--- config.mk ---
export PLATFORM = asap7
export DESIGN_NAME = vga_grid_renderer
export DESIGN_NICKNAME = d
export VERILOG_FILES = /design/src/rtl/vga_grid_renderer.sv
export SDC_FILE = /design/constraint.sdc
export NUM_CORES = 1
export LEC_CHECK = 0
export CAP_MARGIN = 10
export CORE_AREA = 2.5 2.5 22.6 22.8
export CORNER = BC
export CTS_CLUSTER_SIZE = 12
export DETAILED_ROUTE_END_ITERATION = 10
export DIE_AREA = 0 0 25.1 25.3
export DONT_BUFFER_PORTS = 1
export GPL_TIMING_DRIVEN = 0
export SLEW_MARGIN = 10
export SYNTH_ARGS = -nofsm -noshare
export SYNTH_HDL_FRONTEND = slang
export SYNTH_SLANG_ARGS = --single-unit
--- constraint.sdc ---
# times in ps, capacitances in fF
create_clock -name CLK -period 1054 [get_ports CLK]
set_input_delay 158.1 -clock CLK [delete_from_list [all_inputs] [get_ports CLK]]
set_output_delay 158.1 -clock CLK [all_outputs]
set_load 0.5 [all_outputs]
--- src/rtl/vga_grid_renderer.sv ---
// vga_grid_renderer
//   Draws a GRID_N x GRID_N tic-tac-toe board on a 1-bit VGA raster. The board
//   has grid lines between cells and can highlight one cursor cell. Each cell's
//   symbol comes from an external synchronous sprite memory that has one cycle
//   of read latency.
// Ports
//   CLK, RESET          pixel clock, synchronous active-high reset
//   CONTROL_ARRAY       4-bit code per cell, cell k at [4k+:4], row-major
//   CURSOR_EN/IDX       cursor highlight enable and cell index
//   SPRITE_ADDR/SEL     cell-local pixel address and sprite select (0 cross, 1 zero)
//   SPRITE_DATA         sprite pixel, valid one cycle after SPRITE_ADDR/SEL
//   PIXEL_VALUE         output pixel
//   HSYNC/VSYNC/DE      video timing outputs
//   FRAME_START         pulse coincident with output pixel (0,0)
//   Every video output has the same 3-cycle latency from the raster counters.
module vga_grid_renderer #(
  parameter int   H_ACTIVE = 12,
  parameter int   H_FRONT  = 1,
  parameter int   H_SYNC   = 2,
  parameter int   H_BACK   = 1,
  parameter int   V_ACTIVE = 15,
  parameter int   V_FRONT  = 1,
  parameter int   V_SYNC   = 3,
  parameter int   V_BACK   = 2,
  parameter logic SYNC_POL = 1'b0,
  parameter int   GRID_N   = 3,
  parameter int   CELL_W   = 4,
  parameter int   CELL_H   = 5,
  parameter int   LINE_W   = 1,
  parameter int   ADDR_W   = 8
) (
  input  logic                         CLK,
  input  logic                         RESET,
  input  logic [4*GRID_N*GRID_N-1:0]   CONTROL_ARRAY,
  input  logic                         CURSOR_EN,
  input  logic [5:0]                   CURSOR_IDX,
  output logic [ADDR_W-1:0]            SPRITE_ADDR,
  output logic                         SPRITE_SEL,
  input  logic                         SPRITE_DATA,
  output logic                         PIXEL_VALUE,
  output logic                         HSYNC,
  output logic                         VSYNC,
  output logic                         DE,
  output logic                         FRAME_START
);
  localparam logic [11:0] H_LAST   = 12'(H_ACTIVE + H_FRONT + H_SYNC + H_BACK - 1);
  localparam logic [11:0] V_LAST   = 12'(V_ACTIVE + V_FRONT + V_SYNC + V_BACK - 1);
  localparam logic [11:0] HS_BEG   = 12'(H_ACTIVE + H_FRONT);
  localparam logic [11:0] HS_END   = 12'(H_ACTIVE + H_FRONT + H_SYNC - 1);
  localparam logic [11:0] VS_BEG   = 12'(V_ACTIVE + V_FRONT);
  localparam logic [11:0] VS_END   = 12'(V_ACTIVE + V_FRONT + V_SYNC - 1);
  localparam logic [11:0] H_ACT12  = 12'(H_ACTIVE);
  localparam logic [11:0] V_ACT12  = 12'(V_ACTIVE);
  localparam logic [11:0] GRID_WPX = 12'(GRID_N * CELL_W);
  localparam logic [11:0] GRID_HPX = 12'(GRID_N * CELL_H);
  localparam logic [11:0] CW_LAST  = 12'(CELL_W - 1);
  localparam logic [11:0] CH_LAST  = 12'(CELL_H - 1);
  localparam logic [11:0] LW12     = 12'(LINE_W);
  localparam int          CTRL_W   = 4 * GRID_N * GRID_N;

  // Raster and cell-local counters
  logic [11:0] h_q, h_d, v_q, v_d;
  logic [11:0] lx_q, lx_d, col_q, col_d, ly_q, ly_d, row_q, row_d;

  always_comb begin
    h_d   = h_q + 12'd1;
    v_d   = v_q;
    lx_d  = lx_q + 12'd1;
    col_d = col_q;
    ly_d  = ly_q;
    row_d = row_q;
    if (lx_q == CW_LAST) begin
      lx_d  = '0;
      col_d = col_q + 12'd1;
    end
    if (h_q == H_LAST) begin
      h_d   = '0;
      lx_d  = '0;
      col_d = '0;
      v_d   = v_q + 12'd1;
      if (ly_q == CH_LAST) begin
        ly_d  = '0;
        row_d = row_q + 12'd1;
      end else begin
        ly_d  = ly_q + 12'd1;
      end
      if (v_q == V_LAST) begin
        v_d   = '0;
        ly_d  = '0;
        row_d = '0;
      end
    end
  end

  always_ff @(posedge CLK) begin
    if (RESET) begin
      h_q <= '0; v_q <= '0; lx_q <= '0; col_q <= '0; ly_q <= '0; row_q <= '0;
    end else begin
      h_q <= h_d; v_q <= v_d; lx_q <= lx_d; col_q <= col_d; ly_q <= ly_d; row_q <= row_d;
    end
  end

  // Frame latch. Pixel (0,0) is decided in the same cycle that the latch
  // loads, so that cycle reads the live inputs directly. This keeps the
  // whole frame consistent.
  logic              at_origin;
  logic [CTRL_W-1:0] ctrl_q, ctrl_eff;
  logic              cur_en_q, cur_en_eff;
  logic [5:0]        cur_idx_q, cur_idx_eff;

  assign at_origin   = (h_q == '0) && (v_q == '0);
  assign ctrl_eff    = at_origin ? CONTROL_ARRAY : ctrl_q;
  assign cur_en_eff  = at_origin ? CURSOR_EN     : cur_en_q;
  assign cur_idx_eff = at_origin ? CURSOR_IDX    : cur_idx_q;

  always_ff @(posedge CLK) begin
    if (RESET) begin
      ctrl_q <= '0; cur_en_q <= 1'b0; cur_idx_q <= '0;
    end else if (at_origin) begin
      ctrl_q <= CONTROL_ARRAY; cur_en_q <= CURSOR_EN; cur_idx_q <= CURSOR_IDX;
    end
  end

  // Stage-0 decode. Inside the board, row and col are below GRID_N <= 8, so
  // 3 bits of each are enough. Outside the board the area flag masks the result.
  logic [6:0]        cell_idx;
  logic [3:0]        code_c;
  logic              area_c, grid_c, cur_c;
  logic [ADDR_W-1:0] addr_c;

  assign cell_idx = 7'(row_q[2:0]) * 7'(GRID_N) + 7'(col_q[2:0]);

  always_comb begin
    code_c = 4'd0;
    for (int k = 0; k < GRID_N * GRID_N; k++)
      if (cell_idx == 7'(k)) code_c = ctrl_eff[4*k +: 4];
  end

  assign area_c = (h_q < H_ACT12) && (v_q < V_ACT12) && (h_q < GRID_WPX) && (v_q < GRID_HPX);
  assign grid_c = ((col_q != '0) && (lx_q < LW12)) || ((row_q != '0) && (ly_q < LW12));
  // An out-of-range CURSOR_IDX cannot match, because in-board cell_idx < GRID_N^2.
  assign cur_c  = cur_en_eff && ({1'b0, cur_idx_eff} == cell_idx);
  assign addr_c = ADDR_W'(ly_q) * ADDR_W'(CELL_W) + ADDR_W'(lx_q);

  // Timing flags are carried as "active" bits: {hs, vs, de, fs}.
  logic [3:0] tim_c;
  assign tim_c = {(h_q >= HS_BEG) && (h_q <= HS_END),
                  (v_q >= VS_BEG) && (v_q <= VS_END),
                  (h_q < H_ACT12) && (v_q < V_ACT12),
                  at_origin};

  // Stage 1: the sprite request goes out here.
  logic       s1_sym_q, s1_cur_q, s1_grid_q, s1_area_q;
  logic [3:0] s1_tim_q;
  // Stage 2: the sprite data returns here.
  logic       s2_sym_q, s2_cur_q, s2_grid_q, s2_area_q;
  logic [3:0] s2_tim_q;
  logic       pix_d;

  always_ff @(posedge CLK) begin
    if (RESET) begin
      SPRITE_ADDR <= '0; SPRITE_SEL <= 1'b0;
      s1_sym_q <= 1'b0; s1_cur_q <= 1'b0; s1_grid_q <= 1'b0; s1_area_q <= 1'b0; s1_tim_q <= '0;
      s2_sym_q <= 1'b0; s2_cur_q <= 1'b0; s2_grid_q <= 1'b0; s2_area_q <= 1'b0; s2_tim_q <= '0;
    end else begin
      SPRITE_ADDR <= addr_c;
      SPRITE_SEL  <= (code_c == 4'd2);
      s1_sym_q    <= (code_c == 4'd1) || (code_c == 4'd2);
      s1_cur_q    <= cur_c;
      s1_grid_q   <= grid_c;
      s1_area_q   <= area_c;
      s1_tim_q    <= tim_c;
      s2_sym_q    <= s1_sym_q;
      s2_cur_q    <= s1_cur_q;
      s2_grid_q   <= s1_grid_q;
      s2_area_q   <= s1_area_q;
      s2_tim_q    <= s1_tim_q;
    end
  end

  // Grid lines take priority over the cursor inversion. Only the cell content is inverted.
  always_comb begin
    pix_d = 1'b0;
    if (s2_area_q) pix_d = s2_grid_q ? 1'b1 : ((s2_sym_q & SPRITE_DATA) ^ s2_cur_q);
  end

  // Stage 3: outputs.
  always_ff @(posedge CLK) begin
    if (RESET) begin
      PIXEL_VALUE <= 1'b0; HSYNC <= ~SYNC_POL; VSYNC <= ~SYNC_POL; DE <= 1'b0; FRAME_START <= 1'b0;
    end else begin
      PIXEL_VALUE <= pix_d;
      HSYNC       <= s2_tim_q[3] ? SYNC_POL : ~SYNC_POL;
      VSYNC       <= s2_tim_q[2] ? SYNC_POL : ~SYNC_POL;
      DE          <= s2_tim_q[1];
      FRAME_START <= s2_tim_q[0];
    end
  end
endmodule

* Word level (Yosys, flattened, before mapping)
Index checks and enable logic that the tools add are counted.
** Word-level totals
- Bits in registers :: 145
- Bits in latches :: 0
- RAM bits :: 0
- Memory bits (read-only) :: 0
- Logic and storage cells :: 102
- Memories kept :: 0
** Cells by class
- Add/sub/neg operators :: 8
- Multipliers :: 1
- Divide/modulo/power cells :: 0
- Order comparisons :: 8
- Eq/ne operators :: 15
- Shift operators :: 0
- Muxes and demuxes :: 20
- Bitwise gates (word level) :: 3
- Reduce and logical (&&, ||, !) cells :: 21
** Operators with widths (number)
- $add 12x1->12 const B :: 6
- $mux 12 :: 5
- $mux 36 :: 1
- $mux 4 :: 9
- $eq 6x3->1 const B :: 4
- $logic_not 12->1 :: 2
- $lt 12x1->1 const B :: 2
- $lt 12x4->1 const B :: 2
- $reduce_bool 12->1 :: 2
- $eq 12x2->1 const B :: 1
- $eq 12x3->1 const B :: 1
- $eq 12x4->1 const B :: 1
- $eq 12x5->1 const B :: 1
- $eq 6x2->1 const B :: 2
- $ge 12x4->1 const B :: 1
- $ge 12x5->1 const B :: 1
- $le 12x4->1 const B :: 1
- $le 12x5->1 const B :: 1
- $logic_and 1x1->1 :: 9
- $add 8x8->8 :: 1
- $logic_not 7->1 :: 1
- $add 5x3->6 :: 1
- $eq 6x1->1 const B :: 1
- $eq 6x4->1 const B :: 1
- other kinds (14) :: 19

* Depth between registers and ports, before layout
Gate-level depths: netlist of the first run.
- Word-level depth :: 14
- Mapped depth :: 13
- Mapped depth without buffers :: 12

* Least setup slack after synthesis of the first run
OpenSTA, ideal clock, no wires.
- Path type :: register to register
- Start :: register row_q[1]
- End :: register s1_sym_q
- Setup time :: 15.3 ps
- Arrival time :: 386.0 ps
- Slack :: 652.7 ps
- Stages on the path, launching flop included :: 13
- Buffers on the path :: 1
- Path through :: DFFHQNx1 > FAx1 > BUFx2 > NAND2x1 > INVx2 > FAx1 > INVx1 > NAND2x1 > OR5x1 > AND4x1 > AND4x1 > XOR2x2 > AND3x1
** Between the ends
- Longest elaborated chain between the ends :: 14
** RTL lines
- from (decl) :: RTL line 63 : logic [11:0] lx_q, lx_d, col_q, col_d, ly_q, ly_d, row_q, row_d;
- from (signal assigned) :: RTL line 97 : h_q <= '0; v_q <= '0; lx_q <= '0; col_q <= '0; ly_q <= '0; row_q <= '0;
- from (signal assigned) :: RTL line 99 : h_q <= h_d; v_q <= v_d; lx_q <= lx_d; col_q <= col_d; ly_q <= ly_d; row_q <= row_d;
- $mul 3x2->5 (*) :: RTL line 131 : assign cell_idx = 7'(row_q[2:0]) * 7'(GRID_N) + 7'(col_q[2:0]);
- $add 5x3->6 (*) :: RTL line 131
- $logic_not 7->1 :: RTL line 136 : if (cell_idx == 7'(k)) code_c = ctrl_eff[4*k +: 4];
- $mux 4 (8 in series) :: RTL line 136
- $mux 4 (*) :: RTL line 136
- $eq 4x1->1 / $eq 4x2->1 (equally long branches) :: RTL line 168 : s1_sym_q <= (code_c == 4'd1) || (code_c == 4'd2);
- $logic_or 1x1->1 (*) :: RTL line 168
- to (signal assigned) :: RTL line 168
- to (decl) :: RTL line 153 : logic s1_sym_q, s1_cur_q, s1_grid_q, s1_area_q;
Mark *: on every way between the ends. The rest lies on a longest branch, timed or not.
A chain may end at the register's enable or synchronous reset.

* Worst setup path in the final report of the first run
Ends and elaborated chain as after synthesis.

==> flow_summary.json, run 1 <==
{
  "outcome": "completed",
  "firstDrtPassIters": 4,
  "yosys_warnings": 1,
  "synth_simple_gate_area_frac": 0.335,
  "diodes": 0,
  "ctsHoldBuffers": 0,
  "drt_iter0_drc": 113,
  "die-area_sq_um": 635,
  "synth_compound_area_frac": 0.114,
  "cts_num_sinks": 143,
  "ys_types": 40,
  "post-route-cell-area_sq_um": 109,
  "synthesis.nets": 776,
  "cp_top_family": "simple AND/OR/NAND/NOR gates",
  "critPathMaxStageDelay_ps": 81,
  "place_congestion": 0.525,
  "critPathLaunch": "row_q[1]",
  "cts_tree": "built",
  "synth-seq-cells": 143,
  "yosys-top-cells-count": "DFFHQNx1 (143), NAND2x1 (67), INVx1 (64), AND3x1 (61), NOR2x1 (40)",
  "power.leakage_nw": 69.3,
  "grt_setup_unrepaired": "false",
  "synth_xor_area_frac": 0.0551,
  "cp_num_buf_inv": 2,
  "grt_max_degree": 17,
  "path_clk_slew_ps": 13,
  "viasPerCell": 7.01,
  "path_class": "register to register",
  "drive_above_1_share": 0.296,
  "wl_per_cell_microns": 2.28,
  "yosysSeqAreaShare": 0.421,
  "synthesis.area_sq_um": 99.0,
  "grt-ovfl-total": 0,
  "nets": 795,
  "cp_max_fo": 8,
  "yosys.cell_count.top_type": "DFFHQNx1",
  "chipWidth_microns": 25.1,
  "r2r_end": "s1_sym_q",
  "area_delta_synth_final_pct": 10.4,
  "core.rowCount": 74,
  "routed-via-count": 6319,
  "worstRegToRegCells": 11,
  "slew_headroom": 0.657,
  "synth.area.top_cells": "DFFHQNx1 (42%), NAND2x1 (5.9%), AND3x1 (5.4%)",
  "yosysTopAreaCellShare": 0.421,
  "cp.required_ps": 1107,
  "maxCapViolCount": 0,
  "drt-total-wl_microns": 2060,
  "end_kind": "register",
  "setup_viol": 0,
  "m4_length_microns": 151,
  "wl_m2_microns": 868,
  "hpwl_microns": 1560,
  "hold_viol_final": 0,
  "ff2ff_setup_slack_ps": 611,
  "clockRootBuffer": "BUFx4",
  "port_buffers": 0,
  "ant_nets": 0,
  "synth.avg_cell_area_sq_um": 0.137,
  "hold_class": "register to register",
  "ctsHtreeMaxLevel": 4,
  "core-area_sq_um": 400,
  "peakVddDrop_mv": 1.40,
  "start_util": 0.247,
  "io-pin-count": 60,
  "synth_cells": 723,
  "postCtsSetupRepairBufs": 0,
  "cp_slowest_cell": "FAx1",
  "crit_arrival_ps": 497,
  "synthArstFlopShare": 0,
  "placed_area_sq_um": 103,
  "grt_pass1_wl_microns": 3130,
  "grt_use_total": 0.0385,
  "max_freq_mhz": 2260,
  "synth_comb_area_leader": "simple AND/OR/NAND/NOR gates",
  "power_density_nw_per_um2": 4810,
  "worstSetupStartpointType": "register",
  "skew_ps": 5.24,
  "route.m3.wl_microns": 916,
  "period_share": 0.420,
  "clk_latency_ps": 64,
  "cts-resized-gates": 0,
  "r2r-start": "row_q[1]",
  "route.detailed.drc": 0,
  "yosys_most_used_dff": "DFFHQNx1",
  "synth_fa_ha_area_frac": 0.0158,
  "tightest_slew_ps": 110,
  "cts_buffers": 17,
  "chipHeight_microns": 25.3,
  "utilization": 0.273,
  "crit_path_cell_trace": "FAx1 > BUFx2 > NAND2x1 > INVx2 > FAx1 > NAND2x1 > OR5x1 > AND4x1 > AND4x1 > XOR2x2 > AND3x1",
  "endpoint": "s1_sym_q",
  "cts_buffer_depth": 2,
  "slew_violations": 0,
  "period_minus_slack_ps": 443,
  "synth_top_area_cell": "DFFHQNx1",
  "cp.depth": 11,
  "grt_pass1_vias": 5855,
  "setup_tns_ps": 0
}
==> state kept, by name, indices dropped and copies added, names as in the netlist, 4 cells and up <==
register	cells
ly_q	12
lx_q	12
col_q	12
row_q	12
cur_idx_q	6
s2_tim_q	4
v_q	12
h_q	12
ctrl_q	36
SPRITE_ADDR	8
s1_tim_q	4
==> where the power goes <==
group / internal, mW / leakage, nW / switching, mW
clock: 0.153 / 5.67 / 0.0836
combinational: 0.0321 / 40.4 / 0.0338
sequential: 0.219 / 23.2 / 0.00485
==> worst reg2reg max path: stages (launching register included) <==
cell      delay (ps)
DFFHQNx1          56
FAx1              60
BUFx2             29
NAND2x1           22
INVx2             13
FAx1              82
NAND2x1           47
OR5x1             27
AND4x1            27
AND4x1            25
XOR2x2            26
AND3x1            19
==> through the flow <==
stage                     hold WS, ps  worst slack [ps]  power, mW  cells
after global placement           33.2               607      0.296    871
after detailed placement         33.1               607      0.296    871
after global routing             30.9               587      0.538    902
after floorplan                  32.8               653      0.289    723
after CTS                        30.8               607      0.529    902
final                            30.8               611      0.526    902
==> placed cells by master (no fill, tap or decap), types with 7 or more instances in the layout <==
cell and count:
OA33x2 12, XOR2x2 21, OA211x2 20, AO21x1 13, NAND2x1 67, FAx1 7, OA31x2 9, BUFx10 16
NOR2x1 40, AND2x2 39, OR2x2 23, OR3x1 35, AND4x1 32, DFFHQNx1 143, BUFx3 8, BUFx2 31
OAI21x1 15, NOR3x1 14, INVx1 64, XNOR2x2 13, OR5x1 16, AND3x1 61, AND5x1 7
==> metal layers <==
layer | GRT usage | up-vias | share of wire
M4 | 0.0140 | 55 | 0.073
M7 | 0 | - | 0
M3 | 0.0696 | 259 | 0.45
M1 | - | 2528 | -
M5 | 0.0188 | 0 | 0.057
M2 | 0.0865 | 3477 | 0.42
M6 | 0 | 0 | 0
==> worst min-delay path by stage <==
stage / startpoint / end / slack [ps] / depth (start not counted)
after detailed placement: s1_sym_q / s2_sym_q / 33 / 1
after floorplan: s2_tim_q[0] / FRAME_START / 33 / 1
after global placement: s1_cur_q / s2_cur_q / 33 / 1
after global routing: s1_tim_q[3] / s2_tim_q[3] / 31 / 1
after CTS: s2_tim_q[0] / FRAME_START / 31 / 1
final: s1_tim_q[3] / s2_tim_q[3] / 31 / 1
==> area by class of cell <==
| class | instances | area, sq um |
|---|---|---|
| Clock inverter | 5 | 0.394 |
| Sequential cell | 143 | 41.7 |
| Clock buffer | 26 | 5.60 |
| Inverter | 65 | 2.86 |
| Tap cell | 148 | 4.32 |
| Fill cell | 1683 | 291 |
| Buffer | 38 | 3.03 |
| Multi-Input combinational cell | 477 | 51.5 |
==> logic make-up after synthesis <==
family	after synthesis
and+or+nand+nor	347
DFF	143
buffers and inverters	103
AOI/OAI and AO/OA	88
xor gates and xnor gates	34
adders and majority gates	8
(Power assumes the default switching activity.)
==> run 2, diff against run 1 <==
clock period = 400 ps   (was 1054 ps; I/O delays follow)
==> run 2 against run 1 <==
Worst setup slack got worse by 600 ps. Hold slack got worse by 27 ps. Via count fell by 0.71%. Wire length fell by 1.3%. Non-clock buffer count is 5 higher. Clock skew fell by 0.43 ps. Combinational power rose to 2.6 times the previous value. Count of clock-buffer cells in the layout decreased by 5.
==> flow_summary.json, run 2 (synthesized netlist as in run 1, its figures left out) <==
{
  "ctsHtreeMaxLevel": 4,
  "path_clk_slew_ps": 14,
  "chipHeight_microns": 25.3,
  "outcome": "completed",
  "cts_tree": "built",
  "grt_use_total": 0.0380,
  "area_delta_synth_final_pct": 11.0,
  "cp_top_family": "simple AND/OR/NAND/NOR gates",
  "grt-ovfl-total": 0,
  "period_share": 0.971,
  "drt-total-wl_microns": 2030,
  "crit_arrival_ps": 442,
  "port_buffers": 0,
  "cts_buffers": 17,
  "tightest_slew_ps": 71.2,
  "power.leakage_nw": 69.7,
  "end_kind": "register",
  "cp.required_ps": 454,
  "drive_above_1_share": 0.308,
  "slew_violations": 0,
  "chipWidth_microns": 25.1,
  "core-area_sq_um": 400,
  "ant_nets": 0,
  "crit_path_cell_trace": "FAx1 > BUFx2 > NAND2x2 > INVx2 > FAx1 > XNOR2x2 > XNOR2x2 > NAND2x2 > OR5x1 > AND4x1 > AND4x1 > XOR2x2 > AND3x1",
  "grt_pass1_vias": 5755,
  "nets": 800,
  "place_congestion": 0.540,
  "hold_viol_final": 0,
  "utilization": 0.275,
  "power_density_nw_per_um2": 12200,
  "route.detailed.drc": 0,
  "grt_pass1_wl_microns": 3090,
  "final_cell_mix": "DFFHQNx1 (141), INVx1 (64), NAND2x1 (64)",
  "grt_setup_unrepaired": "false",
  "core.rowCount": 74,
  "wl_per_cell_microns": 2.23,
  "firstDrtPassIters": 3,
  "skew_ps": 4.81,
  "cts_num_sinks": 143,
  "setup_viol": 0,
  "io-pin-count": 60,
  "final_common_cell": "DFFHQNx1",
  "m4_length_microns": 163,
  "route.m3.wl_microns": 937,
  "largest_reg_flops": 36,
  "slew_headroom": 0.777,
  "cp_slowest_cell": "FAx1",
  "die-area_sq_um": 635,
  "cp_max_fo": 8,
  "start_util": 0.247,
  "routed-via-count": 6274,
  "post-place-ws_ps": -44.1,
  "clk_latency_ps": 64,
  "viasPerCell": 6.91,
  "hpwl_microns": 1550,
  "finalHoldWorstSlack_ps": 3.29,
  "period_minus_slack_ps": 388,
  "cp_num_buf_inv": 2,
  "ctsHoldBuffers": 0,
  "critPathMaxStageDelay_ps": 49,
  "finalPower_mw": 1.34,
  "path_class": "register to register",
  "drt_iter0_drc": 119,
  "setup_tns_ps": 0,
  "peakVddDrop_mv": 3.40,
  "hold_class": "input port to register",
  "regMostFlops": "ctrl_q",
  "grt_max_degree": 17,
  "clockRootBuffer": "BUFx4",
  "worstSetupStartpointType": "register",
  "wl_m2_microns": 842,
  "worst_slack_ps": 11.5,
  "maxCapViolCount": 0,
  "max_freq_mhz": 2570,
  "cts_buffer_depth": 2,
  "diodes": 0
}
==> run 2: layout make-up <==
type	instances	area [sq um]
fill	1661	290
multi-input combinational	477	51.6
sequential	143	41.7
clock buffer	21	4.39
tap	148	4.32
buffer	38	3.03
inverter	65	2.86
clock inverter	11	1.55
timing repair buffer	5	0.437
==> run 2: worst register-to-register path: cells and delay by family, from the launching register on <==
kind | cells | stage delay (ps)
simple gates | 6 | 133
xor+xnor | 3 | 91
fa+ha+maj | 2 | 69
flops | 1 | 48
buf+inv | 2 | 40
==> run 2: where the power goes <==
part | total, mW | internal [mW] | leakage [nW] | switching, mW
clock | 0.578 | 0.330 | 5.10 | 0.249
combinational | 0.174 | 0.0845 | 41.3 | 0.0890
sequential | 0.589 | 0.576 | 23.3 | 0.0128
total | 1.34 | 0.991 | 69.7 | 0.350
==> run 2: what timing repair did <==
| item | CTS | global route |
|---|---|---|
| endpoints found under the setup margin | 2 | 1 |
| setup buffers | 4 | 1 |
| pin swaps | 1 | 1 |
| hold endpoints to repair | 0 | 0 |
| gates resized for setup | 2 | 2 |
==> run 2: metal layers <==
layer  vias to the layer above  track usage  part of all wire
M6                           0            0                 0
M3                         235       0.0713              0.46
M5                           0       0.0134             0.042
M4                          52       0.0163             0.080
M2                        3448       0.0847              0.41
M7                           -            0                 0
M1                        2539            -                 -
==> run 2: final timing paths <==
kind                                        start           to  slack [ps]  depth (start not counted)
worst max-delay path                     col_q[1]     s1_sym_q          12                         13
worst max register to register           col_q[1]     s1_sym_q          12                         13
worst min register to register        s1_tim_q[3]  s2_tim_q[3]          30                          1
worst min-delay path            CONTROL_ARRAY[28]   ctrl_q[28]           3                          2
==> run 2: metrics by stage <==
| step | std cells | cell area (sq um) |
|---|---|---|
| 5_1_grt | 908 | 110 |
| 3_3_place_gp | 871 | 103 |
| 2_1_floorplan | 723 | 99.1 |
| 4_1_cts | 907 | 110 |
| 6_report | 908 | 110 |
| 3_5_place_dp | 871 | 103 |
==> run 3, diff against run 2 <==
BUFFER_PORTS_ARGS = -buffer_cell BUFx2_ASAP7_75t_R   (was not set)
DONT_BUFFER_PORTS = not set   (was 1)
==> run 3 against run 2 <==
Via count grew 3.8%. Combinational power grew 7%. Register-to-register slack is essentially flat. First-iteration DRC count grew 3.4%. Die area is the same. Hold slack gained 13 ps. Count of clock-buffer cells in the layout grew 4. Final area grew 4.1%. Critical path depth is the same. Global-route usage grew 0.11 points.
==> flow_summary.json, run 3 (synthesized netlist as in run 1, its figures left out) <==
{
  "core.rowCount": 74,
  "io-pin-count": 60,
  "chipWidth_microns": 25.1,
  "maxCapViolCount": 0,
  "hold_viol_final": 0,
  "grt_max_degree": 17,
  "largest_reg_flops": 36,
  "ant_nets": 0,
  "hold_class": "input port to register",
  "core-area_sq_um": 400,
  "drive_above_1_share": 0.358,
  "path_clk_slew_ps": 13,
  "skew_ps": 4.38,
  "highest_layer": "M5",
  "grt_use_total": 0.0391,
  "path_class": "register to register",
  "switching_share": 0.243,
  "setup_tns_ps": 0,
  "nets": 859,
  "cts_buffers": 17,
  "chipHeight_microns": 25.3,
  "cts_tree": "built",
  "slew_headroom": 0.783,
  "area_delta_synth_final_pct": 15.6,
  "hpwl_microns": 1570,
  "end_kind": "register",
  "setup_viol": 0,
  "switching_power_uw": 343,
  "drt-total-wl_microns": 2060,
  "ctsHtreeMaxLevel": 4,
  "cp.required_ps": 450,
  "cp_max_fo": 8,
  "m4_length_microns": 140,
  "start_util": 0.247,
  "cp_num_buf_inv": 2,
  "max_freq_mhz": 2560,
  "drt_iter0_drc": 123,
  "utilization": 0.286,
  "crit_arrival_ps": 440,
  "peakVddDrop_mv": 3.66,
  "final_common_cell": "DFFHQNx1",
  "port_buffers": 58,
  "place_inst": 929,
  "seq_power_share": 0.418,
  "hold_depth": 2,
  "final_cells": 967,
  "cts_num_sinks": 143,
  "tightest_slew_ps": 69.4,
  "routed-via-count": 6514,
  "slew_violations": 0,
  "period_minus_slack_ps": 390,
  "place_congestion": 0.550,
  "grt-ovfl-total": 0,
  "route.detailed.drc": 0,
  "firstDrtPassIters": 4,
  "clk_latency_ps": 63,
  "wl_per_cell_microns": 2.13,
  "cp.depth": 13,
  "viasPerCell": 6.74,
  "die-area_sq_um": 635,
  "ff2ff_setup_slack_ps": 10,
  "route.m3.wl_microns": 989,
  "grt_pass1_wl_microns": 3230,
  "power.leakage_nw": 73.5,
  "grt_pass1_vias": 6083,
  "p_clk_frac": 0.449,
  "power_density_nw_per_um2": 12300,
  "cts_buffer_depth": 2,
  "combinationalPowerShare": 0.133,
  "regMostFlops": "ctrl_q",
  "worstRegToRegCells": 13,
  "outcome": "completed",
  "crit_path_cell_trace": "FAx1 > BUFx2 > NAND2x2 > INVx2 > FAx1 > XNOR2x2 > XNOR2x2 > NAND2x2 > OR5x1 > AND4x1 > AND4x1 > XOR2x2 > AND3x1",
  "critPathMaxStageDelay_ps": 47,
  "finalPower_mw": 1.41,
  "cp_top_family": "simple AND/OR/NAND/NOR gates",
  "clockRootBuffer": "BUFx4",
  "final_cell_mix": "DFFHQNx1 (141), BUFx2 (89), INVx1 (64), NAND2x1 (64), AND3x1 (61)",
  "wl_m2_microns": 870,
  "diodes": 0,
  "period_share": 0.975,
  "cp_slowest_cell": "DFFHQNx2",
  "power.internal_mw": 1.07,
  "worstSetupStartpointType": "register"
}
[run 3: cell types whose count changed in the layout (fill, tap and decap cells not counted), sizes merged]
cell,previous run,this run
BUF,64,127
INV,74,72
CKINVDC,2,0
[run 3: final timing paths]
| path | endpoint | startpoint |
|---|---|---|
| worst min-delay path | DE | RESET |
| worst max register to register | s1_sym_q | row_q[1] |
| worst min register to register | s2_tim_q[3] | s1_tim_q[3] |
| worst max-delay path | s1_sym_q | row_q[1] |
[run 3: layer usage]
| metal | global-route usage | vias to the layer above |
|---|---|---|
| M7 | 0 | - |
| M3 | 0.0766 | 247 |
| M2 | 0.0875 | 3563 |
| M1 | - | 2657 |
| M5 | 0.0123 | 0 |
| M4 | 0.0138 | 47 |
| M6 | 0 | 0 |
[run 3: worst reg2reg max path, stage by stage, from the launching register on]
cell and delay (ps):
DFFHQNx2 47, FAx1 47, BUFx2 28, NAND2x2 18
INVx2 12, FAx1 20, XNOR2x2 30, XNOR2x2 36
NAND2x2 18, OR5x1 21, AND4x1 28, AND4x1 26
XOR2x2 26, AND3x1 21
[run 3: power by group through the flow]
stage	clock, mW	combinational (mW)	sequential [mW]
6_report	0.632	0.187	0.590
5_1_grt	0.655	0.196	0.590
2_1_floorplan	0	0.155	0.605
3_5_place_dp	0	0.187	0.606
4_1_cts	0.639	0.188	0.590
3_3_place_gp	0	0.186	0.606
[run 3: final cells by class]
type | count | area, sq um
Inverter | 65 | 2.86
Timing Repair Buffer | 64 | 4.75
Tap cell | 148 | 4.32
Multi-Input combinational cell | 477 | 51.6
Clock inverter | 7 | 0.685
Buffer | 38 | 3.03
Clock buffer | 25 | 5.45
Sequential cell | 143 | 41.7
Fill cell | 1705 | 286
[run 3: through the flow]
step	setup WS, ps	hold slack (ps)	area [sq um]
5_1_grt	-0.0371	14.1	114
3_3_place_gp	-47.2	32.9	108
2_1_floorplan	3.13	32.8	99.1
6_report	10.1	16.2	114
3_5_place_dp	-49.1	33.2	108
4_1_cts	0.467	15.4	114
[run 3: what timing repair did]
item,CTS,global route
setup buffers,4,2
pin swaps,1,1
hold buffers,0,0
setup endpoints to repair,2,1
gates resized for setup,3,1
